[src/rtl/rv_fetch_pkg.sv]
// Shared fetch types and constants for the RISC-V front end.
package rv_fetch_pkg;

    localparam logic [31:0] RESET_PC_DEFAULT = 32'h0000_0000;
    localparam logic [31:0] NOP_INSTR        = 32'h0000_0013;

    typedef struct packed {
        logic [31:0] pc;
        logic [31:0] instr;
    } fetch_entry_t;

endpackage

[src/rtl/fetch_fifo.sv]
// Small synchronous FIFO of fetched {pc, instr} entries with flush.
// The head is read straight out of the storage registers, so there is no path from pop to the outputs.
module fetch_fifo
    import rv_fetch_pkg::*;
#(
    parameter int DEPTH = 2,
    localparam int PW   = $clog2(DEPTH),
    localparam int CW   = PW + 1
) (
    input  logic          i_clk,
    input  logic          i_rst_n,
    input  logic          i_flush,
    input  logic          i_push,
    input  logic          i_pop,
    input  fetch_entry_t  i_wdata,
    output fetch_entry_t  o_head,
    output logic          o_valid,
    output logic          o_full,
    output logic [CW-1:0] o_count
);

    fetch_entry_t  r_mem [DEPTH];
    logic [PW-1:0] r_wr_ptr;
    logic [PW-1:0] r_rd_ptr;
    logic [CW-1:0] r_count;

    always_ff @(posedge i_clk or negedge i_rst_n) begin
        if (!i_rst_n) begin
            for (int i = 0; i < DEPTH; i++) begin
                r_mem[i] <= '0;
            end
            r_wr_ptr <= '0;
            r_rd_ptr <= '0;
            r_count  <= '0;
        end else if (i_flush) begin
            // Storage keeps stale data; only the pointers and count are cleared.
            r_wr_ptr <= '0;
            r_rd_ptr <= '0;
            r_count  <= '0;
        end else begin
            if (i_push) begin
                r_mem[r_wr_ptr] <= i_wdata;
                r_wr_ptr        <= r_wr_ptr + PW'(1);
            end
            if (i_pop) begin
                r_rd_ptr <= r_rd_ptr + PW'(1);
            end
            case ({i_push, i_pop})
                2'b10:   r_count <= r_count + CW'(1);
                2'b01:   r_count <= r_count - CW'(1);
                default: r_count <= r_count;
            endcase
        end
    end

    assign o_head  = r_mem[r_rd_ptr];
    assign o_valid = (r_count != '0);
    assign o_full  = (r_count == CW'(DEPTH));
    assign o_count = r_count;

endmodule

[src/rtl/instr_fetch_unit.sv]
// Fetch front end: owns the PC, addresses instruction memory and queues
// returned words for decode. A redirect flushes the queue and restarts fetch.
module instr_fetch_unit
    import rv_fetch_pkg::*;
#(
    parameter logic [31:0] RESET_PC = RESET_PC_DEFAULT,
    parameter int          DEPTH    = 2
) (
    input  logic                     SYS_clk,
    input  logic                     SYS_reset_n,
    output logic [31:0]              imem_addr,
    input  logic [31:0]              imem_instr,
    input  logic                     redirect_valid,
    input  logic [31:0]              redirect_pc,
    output logic                     out_valid,
    input  logic                     out_ready,
    output logic [31:0]              out_pc,
    output logic [31:0]              out_instr,
    output logic [$clog2(DEPTH):0]   fifo_count
);

    logic [31:0]  r_pc;
    logic         w_pop;
    logic         w_push;
    logic         w_full;
    logic [31:0]  w_redirect_target;
    fetch_entry_t w_wentry;
    fetch_entry_t w_head;

    assign w_redirect_target = redirect_pc & ~32'h0000_0003;

    // Redirect takes priority: no push, and the head is not consumed.
    assign w_pop  = out_valid & out_ready & ~redirect_valid;
    assign w_push = ~redirect_valid & (~w_full | w_pop);

    always_ff @(posedge SYS_clk or negedge SYS_reset_n) begin
        if (!SYS_reset_n) begin
            r_pc <= RESET_PC;
        end else if (redirect_valid) begin
            r_pc <= w_redirect_target;
        end else if (w_push) begin
            r_pc <= r_pc + 32'd4;
        end
    end

    assign imem_addr = {2'b00, r_pc[31:2]};
    assign w_wentry  = '{pc: r_pc, instr: imem_instr};

    fetch_fifo #(
        .DEPTH (DEPTH)
    ) u_fifo (
        .i_clk   (SYS_clk),
        .i_rst_n (SYS_reset_n),
        .i_flush (redirect_valid),
        .i_push  (w_push),
        .i_pop   (w_pop),
        .i_wdata (w_wentry),
        .o_head  (w_head),
        .o_valid (out_valid),
        .o_full  (w_full),
        .o_count (fifo_count)
    );

    assign out_pc    = w_head.pc;
    assign out_instr = w_head.instr;

endmodule

[config.mk]
export PLATFORM = asap7
export DESIGN_NAME = instr_fetch_unit
export DESIGN_NICKNAME = d
export VERILOG_FILES = /design/src/rtl/rv_fetch_pkg.sv /design/src/rtl/fetch_fifo.sv /design/src/rtl/instr_fetch_unit.sv
export SDC_FILE = /design/constraint.sdc
export NUM_CORES = 1
export LEC_CHECK = 0
export BUFFER_PORTS_ARGS = -buffer_cell BUFx2_ASAP7_75t_R
export CORE_ASPECT_RATIO = 1.75
export CORE_MARGIN = 2.5
export CORE_UTILIZATION = 40
export CORNER = BC
export CTS_BUF_LIST = BUFx2_ASAP7_75t_R BUFx4_ASAP7_75t_R BUFx8_ASAP7_75t_R
export CTS_CLUSTER_SIZE = 12
export DETAILED_ROUTE_END_ITERATION = 7
export GPL_TIMING_DRIVEN = 1
export PLACE_DENSITY = 0.63
export SYNTH_ARGS = -nofsm -noshare
export SYNTH_HDL_FRONTEND = slang
export SYNTH_HIERARCHICAL = 1
export SYNTH_MINIMUM_KEEP_SIZE = 0
export SYNTH_SLANG_ARGS = --single-unit
[constraint.sdc]
# times in ps, capacitances in fF
create_clock -name SYS_clk -period 300 [get_ports SYS_clk]
set_input_delay 30 -clock SYS_clk [delete_from_list [all_inputs] [get_ports SYS_clk]]
set_output_delay 30 -clock SYS_clk [all_outputs]
set_load 2 [all_outputs]
Yosys cells after proc, flatten, opt, wreduce, memory -nomap -nowiden
Index checks and enable logic that the tools add are counted.

Register bits: 164. Word-level logic and storage cells: 47. Bits of input ports: 68.

Order comparisons: 3. Reduce and logical (&&, ||, !) cells: 6. Equality and inequality tests: 3. Bitwise gates (word level): 8. Add/subtract/negate cells: 5. Multiplexer cells: 14.

Operators by type and width (count): $mux W64 (4); $bwmux W128 (1); $demux W64 S1 (1); $mux W32 (2); $add A32 B3 Y32 const B (1); $reduce_bool A2 Y1 (3); $eq A2 B2 Y1 const B (2); $ge A2 B2 Y1 const B (2); $mux W1 (4); $not A1 Y2 (2); $pmux W2 S2 (1); $and A1 B1 Y1 (3); $reduce_bool A3 Y1 (1); $add A1 B1 Y1 const B (2); $add A2 B1 Y2 const B (1); $eq A2 B1 Y1 const B (1); $lt A2 B1 Y1 const B (1); $mux W2 (1); $not A1 Y1 (2); $reduce_and A2 Y1 (1); $sub A2 B1 Y2 const B (1); $logic_and A1 B1 Y1 (1); $or A1 B1 Y1 (1).

Logic depth before layout (Yosys ltp)
Gate-level depths: netlist of the first run.

Depth after elaboration: 8. Gate-level depth with buffers: 10.

Cells and area by module
The synthesis of the first run kept the hierarchy.

Modules (own cells, without submodules): fetch_fifo (seq. area each 50.039 um^2, area each 97.453 um^2, times used 1, cells an instance 646); instr_fetch_unit (seq. area each 11.372 um^2, area each 27.527 um^2, times used 1, cells an instance 202).

Worst setup path before layout of the first run
OpenSTA, ideal clock, no wires.

Path kind: flip-flop to flip-flop. Start: register u_fifo.r_count[0] (netlist: u_fifo/o_count[0]). End: register u_fifo/r_mem[118] in the netlist's numbering. Arrival: 244.4 ps. Path buffers: 3. Clock period less this slack: 259.1 ps. Stages on the path, launching flop included: 11. Slack: 40.9 ps. Required time: 285.3 ps. Path through: DFFASRHQNx1 -> NAND2x1 -> NAND2x1 -> AND2x2 -> BUFx2 -> NOR2x1 -> AND3x4 -> BUFx12f -> BUFx12f -> NOR2x1 -> AO21x2.

Cells in the longest elaborated chain, start to end: 6. Elaborated cells between the ends (all ways): 8. Classes of those cells: eq/ne (1); bitwise (5); reduce/logical (2).

RTL lines: start: declaration (RTL line fetch_fifo.sv:25) `logic [CW-1:0] r_count;`; start signal: assignment (RTL line fetch_fifo.sv:49) `2'b10: r_count <= r_count + CW'(1);`; start signal: assignment (RTL line fetch_fifo.sv:50) `2'b01: r_count <= r_count - CW'(1);`; start signal: assignment (RTL line fetch_fifo.sv:51) `default: r_count <= r_count;`; $reduce_bool A2 Y1 (RTL line fetch_fifo.sv:57) `assign o_valid = (r_count != '0);`; named net out_valid (RTL line instr_fetch_unit.sv:15) `output logic out_valid,`; $and A1 B1 Y1 (2 in series) (RTL line instr_fetch_unit.sv:33) `assign w_pop = out_valid & out_ready & ~redirect_valid;`; $or A1 B1 Y1 (RTL line instr_fetch_unit.sv:34) `assign w_push = ~redirect_valid & (~w_full | w_pop);`; $and A1 B1 Y1 (RTL line instr_fetch_unit.sv:34); named net w_push (RTL line instr_fetch_unit.sv:24) `logic w_push;`; $reduce_and A2 Y1 (no source line); end signal: indexed assignment (RTL line fetch_fifo.sv:42) `r_mem[r_wr_ptr] <= i_wdata;`; end: declaration (RTL line fetch_fifo.sv:22) `fetch_entry_t r_mem [DEPTH];`.

The timed path passes the listed nets, and every way through them passes these cells. A chain may end at the register's enable or synchronous reset.

Worst setup path after layout of the first run
Start: register u_fifo.r_count[0] (netlist: u_fifo/o_count[0]). End: register u_fifo/r_mem[102] in the netlist's numbering.

Cells in the longest elaborated chain, start to end: 6. Elaborated cells between the ends (all ways): 8. Classes of those cells: eq/ne (1); bitwise (5); reduce/logical (2).

RTL lines (RTL line): $reduce_bool A2 Y1 (fetch_fifo.sv:57); $and A1 B1 Y1 (2 in series) (instr_fetch_unit.sv:33); $or A1 B1 Y1 (*) (instr_fetch_unit.sv:34); $and A1 B1 Y1 (*) (instr_fetch_unit.sv:34); named net w_push (instr_fetch_unit.sv:24); $reduce_and A2 Y1 (no source line) (*).

The timed path passes the listed nets; every way through them passes the cells marked *.

==> run metrics, run 1 <==
maximum buffer depth of the clock tree=2; number of standard cells after synthesis=848; clock root buffer=BUFx8_ASAP7_75t_R; nets=~1300; Max rail drop VDD=5.37 mV; insertion delay to the later sink of the worst-skew pair=50 ps; Final TNS setup=0 ps; achievable frequency=3.67 GHz; cell type with the highest aggregate area in the netlist=DFFASRHQNx1_ASAP7_75t_R; P_leak=70.3 nW; final cycle utilization of the critical path=0.908; main flop type after synthesis=DFFASRHQNx1_ASAP7_75t_R; post-detailed-placement half-perimeter wirelength=2.02 mm; placeable core area=305 µm²; outcome=completed; clock edge transition at the registers on the reported setup and hold paths=14 ps; Clock Skew=~4.1 ps; clock tree from TritonCTS=built; overall fraction of global-route tracks in use=0.0635; number of antenna diodes=0; ANT nets after route=0; starting density of the core=0.410; post-route insts no fill=1403; routability congestion estimate from global placement=0.528; Horiz. Die Dim=between 15 and 20 µm; routed vias/inst=6.00; worst hold-check path type=in -> reg; total number of vias=between 8000 and 9000; number of library cell types mapped by synthesis=31; crit start category=flip-flop; relative slew slack=0.486; peak fanout along the critical path=26; total standard cell area after synthesis=125 µm²; std cell rows=85; data arrival time of the critical path=307 ps; count of endpoints failing setup in the final report=0; Worst Setup Path Type=reg -> reg; number of input and output port buffers inserted=162; power per standard cell area=22800 mW/mm²; worst endpoint required time=roughly 330 ps; area growth from synthesis to final layout=22.5%; number of top-level design ports=around 170; Critical Path Sink Type=flip-flop; final worst slack=27.6 ps; Hold Violations, Final=0; H-tree depth=4; wire length per cell=1.95 µm; number of filler cells placed in the layout=roughly 1600; post-detailed-routing wire length=~2.7 mm; wire length of the first global-routing pass=4.25 mm; fraction of synthesized cell area taken by the top area cell type=0.491; number of warning messages in the yosys log=33; count of pins over their slew limit=0; max-capacitance violation count=0; top post-synthesis cells by area=DFFASRHQNx1_ASAP7_75t_R (49%), NOR2x1_ASAP7_75t_R (9.2%), AO21x2_ASAP7_75t_R (9.2%); average footprint of a synthesized cell=0.147 µm²; maximum number of pins on one net before global-route repair=83; Setup Buffers After CTS=0; share of cells above drive strength 1=0.415; number of global-route vias before repair=7840; setup repair after global routing missed its margin=false; Die Y-Extent=28.4 µm; gr ovfl total=0; flip-flop and latch count after synthesis=162; slew of the pin with the lowest slew margin=between 150 and 200 ps; total die area=between 500 and 600 µm²; final critical delay including setup and external delays=272 ps; cts bufs inserted=17; First-pass DRT Iterations=3; CTS sink count=162; final routed DRC violation total=0; sequential cell area fraction in the yosys report=0.491; placed instance count=1316; Worst Setup Slack post-DPL=39.3 ps; DRT iter0 DRCs=169; Post-synth ARST share=1.00
==> sequential cells by signal (all words and copies together) (netlist names) <==
register         cells
r_pc                30
u_fifo/r_wr_ptr      1
u_fifo/r_mem       128
u_fifo/o_count       2
u_fifo/r_rd_ptr      1
==> synth_stat cells, types with 14 or more instances <==
cell	number
AO21x1_ASAP7_75t_R	39
NOR2x1_ASAP7_75t_R	132
XNOR2x2_ASAP7_75t_R	19
OR3x1_ASAP7_75t_R	16
NAND2x1_ASAP7_75t_R	69
DFFASRHQNx1_ASAP7_75t_R	162
BUFx2_ASAP7_75t_R	23
OA21x2_ASAP7_75t_R	67
BUFx12f_ASAP7_75t_R	14
AND2x2_ASAP7_75t_R	28
INVx1_ASAP7_75t_R	100
AO21x2_ASAP7_75t_R	113
==> layer usage <==
| metal | vias to the layer above | wire length [µm] | share of wire | global-route usage |
|---|---|---|---|---|
| M7 | - | 0 | 0 | 0 |
| M6 | 0 | 0 | 0 | 0 |
| M5 | 0 | 95 | 0.035 | 0.0195 |
| M4 | 71 | 312 | 0.11 | 0.0363 |
| M3 | 396 | 1310 | 0.48 | 0.126 |
| M2 | 4663 | 1010 | 0.37 | 0.129 |
| M1 | 3287 | - | - | - |
==> per-stage QoR <==
stage	instance area [µm²]	utilization	hold WS, ps	total power (W)
after floorplan	132	-	13.1	0.00258
after global placement	145	0.475	43.3	0.00288
after detailed placement	145	0.475	43.4	0.00289
after CTS	153	0.501	0.0691	0.00352
after global routing	153	0.502	0.137	0.00363
final	153	0.502	2.99	0.00349
==> kinds of logic (layout without fill, tap and decap cells) <==
family	count (synthesis)	count (layout)	synth area share
XOR/XNOR	19	19	0.0244
AND/OR/NAND/NOR	269	269	0.194
other	3	168	0.00105
flip-flops	162	162	0.491
buffers and inverters	153	373	0.0908
AO/OA/AOI/OAI	242	242	0.199
==> where the power goes <==
group          total [W]  switching (W)  internal, W
Combinational    0.00146       0.000634     0.000831
Sequential       0.00141       0.000250      0.00116
Clock           0.000612       0.000300     0.000312
Total            0.00349        0.00118      0.00231
==> cell usage in the layout, fill, tap and decap left out, drive strengths merged, types with 5 or more instances in the layout <==
| master | count |
|---|---|
| OAI21 | 11 |
| NAND2 | 69 |
| AO21 | 152 |
| OR4 | 12 |
| AND3 | 6 |
| NOR2 | 132 |
| DFFASRHQN | 162 |
| INV | 111 |
| AND2 | 28 |
| BUF | 262 |
| OA21 | 67 |
| OA211 | 5 |
| XNOR2 | 19 |
| TIELO | 6 |
| OR3 | 16 |
| TIEHI | 162 |
==> timing repair <==
item | in CTS | in global routing
endpoints found under the hold margin | 84 | 1
resized for setup | 0 | 2
hold buffers | 54 | 1
setup endpoints to repair | 0 | 2
==> final timing paths <==
kind                                    from                 to  slack [ps]  depth (start not counted)
setup / recovery           u_fifo/o_count[0]  u_fifo/r_mem[102]          28                          8
hold / removal               redirect_pc[14]           r_pc[14]           3                          3
setup reg to reg           u_fifo/o_count[0]  u_fifo/r_mem[102]          28                          8
hold reg to reg             u_fifo/r_mem[63]   u_fifo/r_mem[63]          53                          2
max in group asynchronous        SYS_reset_n   u_fifo/r_mem[94]         206                          2
min in group asynchronous        SYS_reset_n           r_pc[27]           4                          1
==> area by class of cell <==
cell class / count / area, µm² / share of cell area
clock buffer: 22 / 3.54 / 0.0231
clock inverter: 10 / 0.714 / 0.00467
inverter: 101 / 4.45 / 0.0291
multi-input combinational: 530 / 52.2 / 0.341
sequential: 162 / 61.4 / 0.401
tap: 170 / 4.96 / 0.0324
tie: 168 / 7.35 / 0.0480
timing repair buffer: 240 / 18.4 / 0.120
==> critical path, cell delays in order, from the launching register on <==
cell                     delay (ps)
DFFASRHQNx1_ASAP7_75t_R          52
NAND2x1_ASAP7_75t_R              14
NAND2x1_ASAP7_75t_R              28
AND2x2_ASAP7_75t_R               24
NOR2x1_ASAP7_75t_R               20
AND3x4_ASAP7_75t_R               40
BUFx3_ASAP7_75t_R                36
NOR2x1_ASAP7_75t_R               12
AO21x2_ASAP7_75t_R               14
(Power assumes the default switching activity.)
==> run 2, diff against run 1 <==
==> constraint.sdc (replaced) <==
# times in ps, capacitances in fF
create_clock -name SYS_clk -period 270 [get_ports SYS_clk]
set_input_delay 27 -clock SYS_clk [delete_from_list [all_inputs] [get_ports SYS_clk]]
set_output_delay 27 -clock SYS_clk [all_outputs]
set_load 2 [all_outputs]
==> run metrics, run 2 (synthesized netlist as in run 1, its figures left out) <==
outcome=completed; setup repair after global routing missed its margin=false; P_leak=71.8 nW (+2.1%); clock edge transition at the registers on the reported setup and hold paths=13 ps (about the same); number of antenna diodes=0 (unchanged); final routed DRC violation total=0 (unchanged); count of endpoints failing setup in the final report=0 (unchanged); Hold Violations, Final=0 (unchanged); achievable frequency=3.96 GHz (+7.9%); post-detailed-placement half-perimeter wirelength=2.03 mm (+0.12%); routed vias/inst=5.92 (-1.3%); count of pins over their slew limit=0 (unchanged); wire length of the first global-routing pass=4.29 mm (+0.94%); max-capacitance violation count=0 (unchanged); DRT iter0 DRCs=145 (-14%); relative slew slack=0.528 (+0.0415); Final TNS setup=0 ps (unchanged); total number of vias=8468 (+0.61%); Worst Setup Path Type=reg -> reg; share of cells above drive strength 1=0.426 (+0.0109); M4 WL post-DR=298 µm (-4.5%); Die Y-Extent=28.4 µm (unchanged); number of top-level design ports=167 (unchanged); data arrival time of the critical path=286 ps (-20 ps); cell breakdown of the critical path=INVx1 -> AND2x2 -> AND2x2 -> NOR2x1 -> AND3x4 -> BUFx6f -> NOR2x1 -> AO21x2; H-tree depth=4 (unchanged); most frequent cells in the layout=BUFx2_ASAP7_75t_R (240), DFFASRHQNx1_ASAP7_75t_R (162), TIEHIx1_ASAP7_75t_R (162); total of cells resized after clock tree synthesis=0 (unchanged); total die area=521 µm² (unchanged); number of input and output port buffers inserted=162 (unchanged); post-detailed-routing wire length=2.74 mm (+0.37%); maximum number of pins on one net before global-route repair=76 (-8.4%); clock root buffer=BUFx8_ASAP7_75t_R; starting density of the core=0.410 (unchanged); worst endpoint required time=304 ps (-30 ps); wire length per cell=1.92 µm (-1.5%); overall fraction of global-route tracks in use=0.0639 (+0.000430); Critical Path Sink Type=flip-flop; M3 Wirelength=1.29 mm (-1.4%); crit start category=flip-flop; nets=1317 (+2.3%); placeable core area=305 µm² (unchanged); gr ovfl total=0 (unchanged); fin util=0.509 (+0.00679); Max rail drop VDD=6.32 mV (+18%); final critical delay including setup and external delays=253 ps (-19.9 ps); area growth from synthesis to final layout=24.1%; M2 Wirelength=1.05 mm (+4.0%); slew of the pin with the lowest slew margin=151 ps (-13.3 ps); number of filler cells placed in the layout=1595 (-1.7%); Clock Skew=3.52 ps (-0.565 ps); number of global-route vias before repair=7936 (+1.2%); cts bufs inserted=17 (unchanged); clock tree from TritonCTS=built; Horiz. Die Dim=18.4 µm (unchanged); worst hold-check path type=in -> reg; Critical Path Max Stage Delay=48 ps (-3 ps); insertion delay to the later sink of the worst-skew pair=49 ps (about the same); ANT nets after route=0 (unchanged); top layer used by detailed routing=M5; routability congestion estimate from global placement=0.527 (-0.23%); Total Power Consumption=0.00388 W (+11%); First-pass DRT Iterations=3 (unchanged); final cycle utilization of the critical path=0.935 (+0.0273); flip-flop count of the largest register after layout=128 (unchanged); Biggest register=u_fifo/r_mem; peak fanout along the critical path=27 (+3.8%); std cell rows=85 (unchanged); CTS sink count=162 (unchanged); power per standard cell area=25000 mW/mm² (+9.5%); master of the slowest instance on the critical path=DFFASRHQNx1_ASAP7_75t_R; commonest non-fill, non-tap cell in the layout=BUFx2_ASAP7_75t_R; maximum buffer depth of the clock tree=2 (unchanged)
-- run 2: cell types whose count changed in the layout (fill, tap and decap cells not counted) --
cell                 delta
NAND2x1_ASAP7_75t_R     +2
BUFx2_ASAP7_75t_R      +21
NAND2x2_ASAP7_75t_R     -2
INVx5_ASAP7_75t_R       +1
BUFx6f_ASAP7_75t_R      +2
BUFx3_ASAP7_75t_R       +4
INVx4_ASAP7_75t_R       -1
-- run 2: what timing repair did --
action,4_1_cts,5_1_grt
hold endpoints to repair,114,1
setup buffers,0,0
hold buffers,77,1
-- run 2: final timing paths --
check,from,to,slack [ps],cells after the start
setup / recovery,u_fifo/o_count[1],u_fifo/r_mem[86],17,8
hold / removal,redirect_pc[19],r_pc[19],3,3
setup reg to reg,u_fifo/o_count[1],u_fifo/r_mem[86],17,8
hold reg to reg,u_fifo/r_mem[1],u_fifo/r_mem[1],53,2
max in group asynchronous,SYS_reset_n,u_fifo/r_mem[50],163,4
min in group asynchronous,SYS_reset_n,r_pc[27],7,3
-- run 2: final cells by class --
type	count	area, µm²	area share
tie	168	7.35	0.0474
timing repair buffer	269	20.7	0.134
clock buffer	20	3.40	0.0219
multi-input combinational	530	52.1	0.336
clock inverter	10	0.729	0.00470
inverter	101	4.45	0.0287
tap	170	4.96	0.0320
sequential	162	61.4	0.396
-- run 2: power by group --
group	switching, W	internal (W)	leakage (nW)
Sequential	0.000273	0.00129	18.5
Clock	0.000331	0.000338	3.42
Combinational	0.000706	0.000932	49.9
-- run 2: metrics by stage --
stage	hold slack [ps]	setup WS [ps]	area (µm²)	cells
2_1_floorplan	10.1	10.9	132	1013
3_3_place_gp	40.2	26.4	145	1322
3_5_place_dp	40.4	26.6	145	1322
4_1_cts	0.170	20.4	155	1429
5_1_grt	0.869	6.17	155	1430
6_report	3.25	17.4	155	1430
-- run 2: per-layer routing --
| layer | GRT usage | vias to the layer above |
|---|---|---|
| M5 | 0.0204 | 0 |
| M4 | 0.0351 | 73 |
| M6 | 0 | 0 |
| M3 | 0.125 | 400 |
| M2 | 0.133 | 4652 |
| M7 | 0 | - |
| M1 | - | 3343 |
-- run 2: worst max-delay path: cells and delay by family (launching register included) --
kind	cells	cell delay [ps]
AO/OA/AOI/OAI	1	14
buffers and inverters	2	44
flip-flops	1	48
AND/OR/NAND/NOR	5	117
==> run 3, diff against run 2 <==
--- a/config.mk
+++ b/config.mk
@@ -8,13 +8,13 @@
 export BUFFER_PORTS_ARGS = -buffer_cell BUFx2_ASAP7_75t_R
 export CORE_ASPECT_RATIO = 1.75
 export CORE_MARGIN = 2.5
-export CORE_UTILIZATION = 40
+export CORE_UTILIZATION = 35
 export CORNER = BC
 export CTS_BUF_LIST = BUFx2_ASAP7_75t_R BUFx4_ASAP7_75t_R BUFx8_ASAP7_75t_R
 export CTS_CLUSTER_SIZE = 12
 export DETAILED_ROUTE_END_ITERATION = 7
 export GPL_TIMING_DRIVEN = 1
-export PLACE_DENSITY = 0.63
+export PLACE_DENSITY = 0.59
 export SYNTH_ARGS = -nofsm -noshare
 export SYNTH_HDL_FRONTEND = slang
 export SYNTH_HIERARCHICAL = 1
==> constraint.sdc (replaced) <==
# times in ps, capacitances in fF
create_clock -name SYS_clk -period 210 [get_ports SYS_clk]
set_input_delay 21 -clock SYS_clk [delete_from_list [all_inputs] [get_ports SYS_clk]]
set_output_delay 21 -clock SYS_clk [all_outputs]
set_load 2 [all_outputs]
==> run metrics, run 3 (synthesized netlist as in run 1, its figures left out) <==
worst hold-check path type=in -> reg; Biggest register=u_fifo/r_mem; worst endpoint required time=245 ps (-59 ps); cell breakdown of the critical path=INVx1 -> AND2x2 -> AND2x4 -> NOR2x2 -> AND3x4 -> BUFx12f -> BUFx12f -> NOR2x2 -> AO21x2; Critical Path Max Stage Delay=48 ps (about the same); post-detailed-routing wire length=3.43 mm (+25%); Worst Hold Launch=redirect_pc[14]; number of antenna diodes=0 (unchanged); peak fanout along the critical path=8 (-70%); share of cells above drive strength 1=0.553 (+0.127); max-capacitance violation count=0 (unchanged); Gate power share=0.472 (+0.049); outcome=complete, but fails checks; H-tree depth=4 (unchanged); M4 WL post-DR=312 µm (+4.7%); flip-flop count of the largest register after layout=128 (unchanged); CTS sink count=162 (unchanged); final cycle utilization of the critical path=1.03 (+0.0989); internal cell power=0.00375 W (+46%); crit start category=flip-flop; std cell rows=91 (+7.1%); Clk network pwr share=0.161 (-0.012); cell depth of the worst hold path=4 (+1); final worst slack=-7.19 ps (-24.6 ps); reg2reg start=u_fifo/o_count[1]; achievable frequency=4.60 GHz (+16%); data arrival time of the critical path=252 ps (-34 ps); ANT nets after route=0 (unchanged); Critical Path Sink Type=flip-flop; Final TNS setup=-233 ps (-233 ps); number of input and output port buffers inserted=162 (unchanged); First-pass DRT Iterations=4 (+1); clock tree from TritonCTS=built; Worst Setup Path Type=reg -> reg; M3 Wirelength=1.79 mm (+39%); slew of the pin with the lowest slew margin=78.0 ps (-73.2 ps); fin util=0.524 (+0.0151); net switching share of the total power=0.351 (+0.0128); routability congestion estimate from global placement=0.519 (-1.6%); relative slew slack=0.756 (+0.229); maximum number of pins on one net before global-route repair=34 (-55%); clock edge transition at the registers on the reported setup and hold paths=16 ps (+3 ps); gr ovfl total=0 (unchanged); maximum buffer depth of the clock tree=2 (unchanged); most frequent cells in the layout=BUFx2_ASAP7_75t_R (228), DFFASRHQNx1_ASAP7_75t_R (162), TIEHIx1_ASAP7_75t_R (162); sequential power share=0.367 (-0.038); flop2flop setup slack=-7 ps (-25 ps); Max rail drop VDD=7.66 mV (+21%); depth of the worst register-to-register path=9 (+1); final routed DRC violation total=0 (unchanged); number of global-route vias before repair=8582 (+8.1%); cts bufs inserted=17 (unchanged); overall fraction of global-route tracks in use=0.0659 (+0.00202); nets=1452 (+10%); wire length per cell=2.17 µm (+13%); insertion delay to the later sink of the worst-skew pair=51 ps (+2 ps); total number of vias=9386 (+11%); total die area=578 µm² (+11%); P_leak=103 nW (+44%); worst hold slack across all endpoints=3.65 ps (+0.394 ps); placeable core area=349 µm² (+14%); Clock Skew=4.50 ps (+0.986 ps); master of the slowest instance on the critical path=DFFASRHQNx1_ASAP7_75t_R; area growth from synthesis to final layout=46.3%; top layer used by detailed routing=M5; switching power summed over all nets=0.00203 W (+55%); Die Y-Extent=30.0 µm (+5.7%); commonest non-fill, non-tap cell in the layout=BUFx2_ASAP7_75t_R; M2 Wirelength=1.25 mm (+19%); number of top-level design ports=167 (unchanged); DRT iter0 DRCs=160 (+10%); Crit Reg-Reg Endpoint=u_fifo/r_mem[52]; routed vias/inst=5.94 (+0.38%); Hold Violations, Final=0 (unchanged); setup repair after global routing missed its margin=true; endpoint of the worst hold path=r_pc[14]; power per standard cell area=31600 mW/mm² (+26%); count of endpoints failing setup in the final report=85 (+85); violated checks=negative setup slack; wire length of the first global-routing pass=4.78 mm (+12%); post-detailed-placement half-perimeter wirelength=2.18 mm (+7.5%); final critical delay including setup and external delays=217 ps (-35.4 ps); Horiz. Die Dim=19.3 µm (+5.0%); count of pins over their slew limit=0 (unchanged); starting density of the core=0.358 (-0.0518); clock root buffer=BUFx8_ASAP7_75t_R
run 3: cell count changes in the layout (fill, tap and decap cells not counted), sizes merged:
| cell | delta |
|---|---|
| CKINVDC | +5 |
| BUF | +130 |
| AND3 | +2 |
run 3: stage by stage:
stage	instances	setup slack, ps	area, µm²	total power (W)
detailed placement	1368	-3.72	150	0.00424
floorplan	1013	-21.2	134	0.00374
global route	1579	-13.8	183	0.00598
finish	1579	-7.19	183	0.00577
global placement	1368	-2.86	150	0.00422
CTS	1530	-5.61	169	0.00540
run 3: critical path, delay by kind of cell, from the launching register on:
family	cells	cell delay [ps]
DFF	1	48
buffers and inverters	3	50
and+or+nand+nor	5	83
AOI/OAI and AO/OA	1	12
run 3: power by group through the flow:
stage,combinational [W],sequential [W],clock (W)
CTS,0.00241,0.00204,0.000941
finish,0.00272,0.00212,0.000927
global route,0.00286,0.00215,0.000975
global placement,0.00217,0.00205,0
floorplan,0.00172,0.00203,0
detailed placement,0.00218,0.00205,0
run 3: layout make-up:
| type | count | area [µm²] |
|---|---|---|
| Inverter | 101 | 4.45 |
| Sequential cell | 162 | 61.4 |
| Clock inverter | 15 | 2.52 |
| Clock buffer | 17 | 2.97 |
| Multi-Input combinational cell | 532 | 58.2 |
| Tap cell | 182 | 5.31 |
| Fill cell | 1815 | 166 |
| Tie cell | 168 | 7.35 |
| Timing Repair Buffer | 402 | 40.6 |
run 3: worst max-delay path by stage:
stage | start | to | depth (start not counted)
global placement | r_pc[14] | r_pc[28] | 5
floorplan | u_fifo/o_count[0] | u_fifo/r_mem[118] | 10
finish | u_fifo/o_count[1] | u_fifo/r_mem[52] | 9
global route | u_fifo/o_count[0] | u_fifo/r_mem[52] | 9
CTS | u_fifo/o_count[0] | u_fifo/r_mem[18] | 7
detailed placement | r_pc[14] | r_pc[28] | 6
run 3: timing repair:
item / CTS / global route
hold buffers: 112 / 1
gates resized for setup: 89 / 183
endpoints found under the setup margin: 154 / 198
cloned: 10 / 25
hold endpoints to repair: 126 / 1
pin swaps: 19 / 33
setup buffers: 8 / 28
run 3: layer usage:
metal	GRT usage	up-vias
M3	0.135	411
M5	0.0171	0
M6	0	0
M1	-	3619
M2	0.139	5290
M4	0.0302	66
M7	0	-
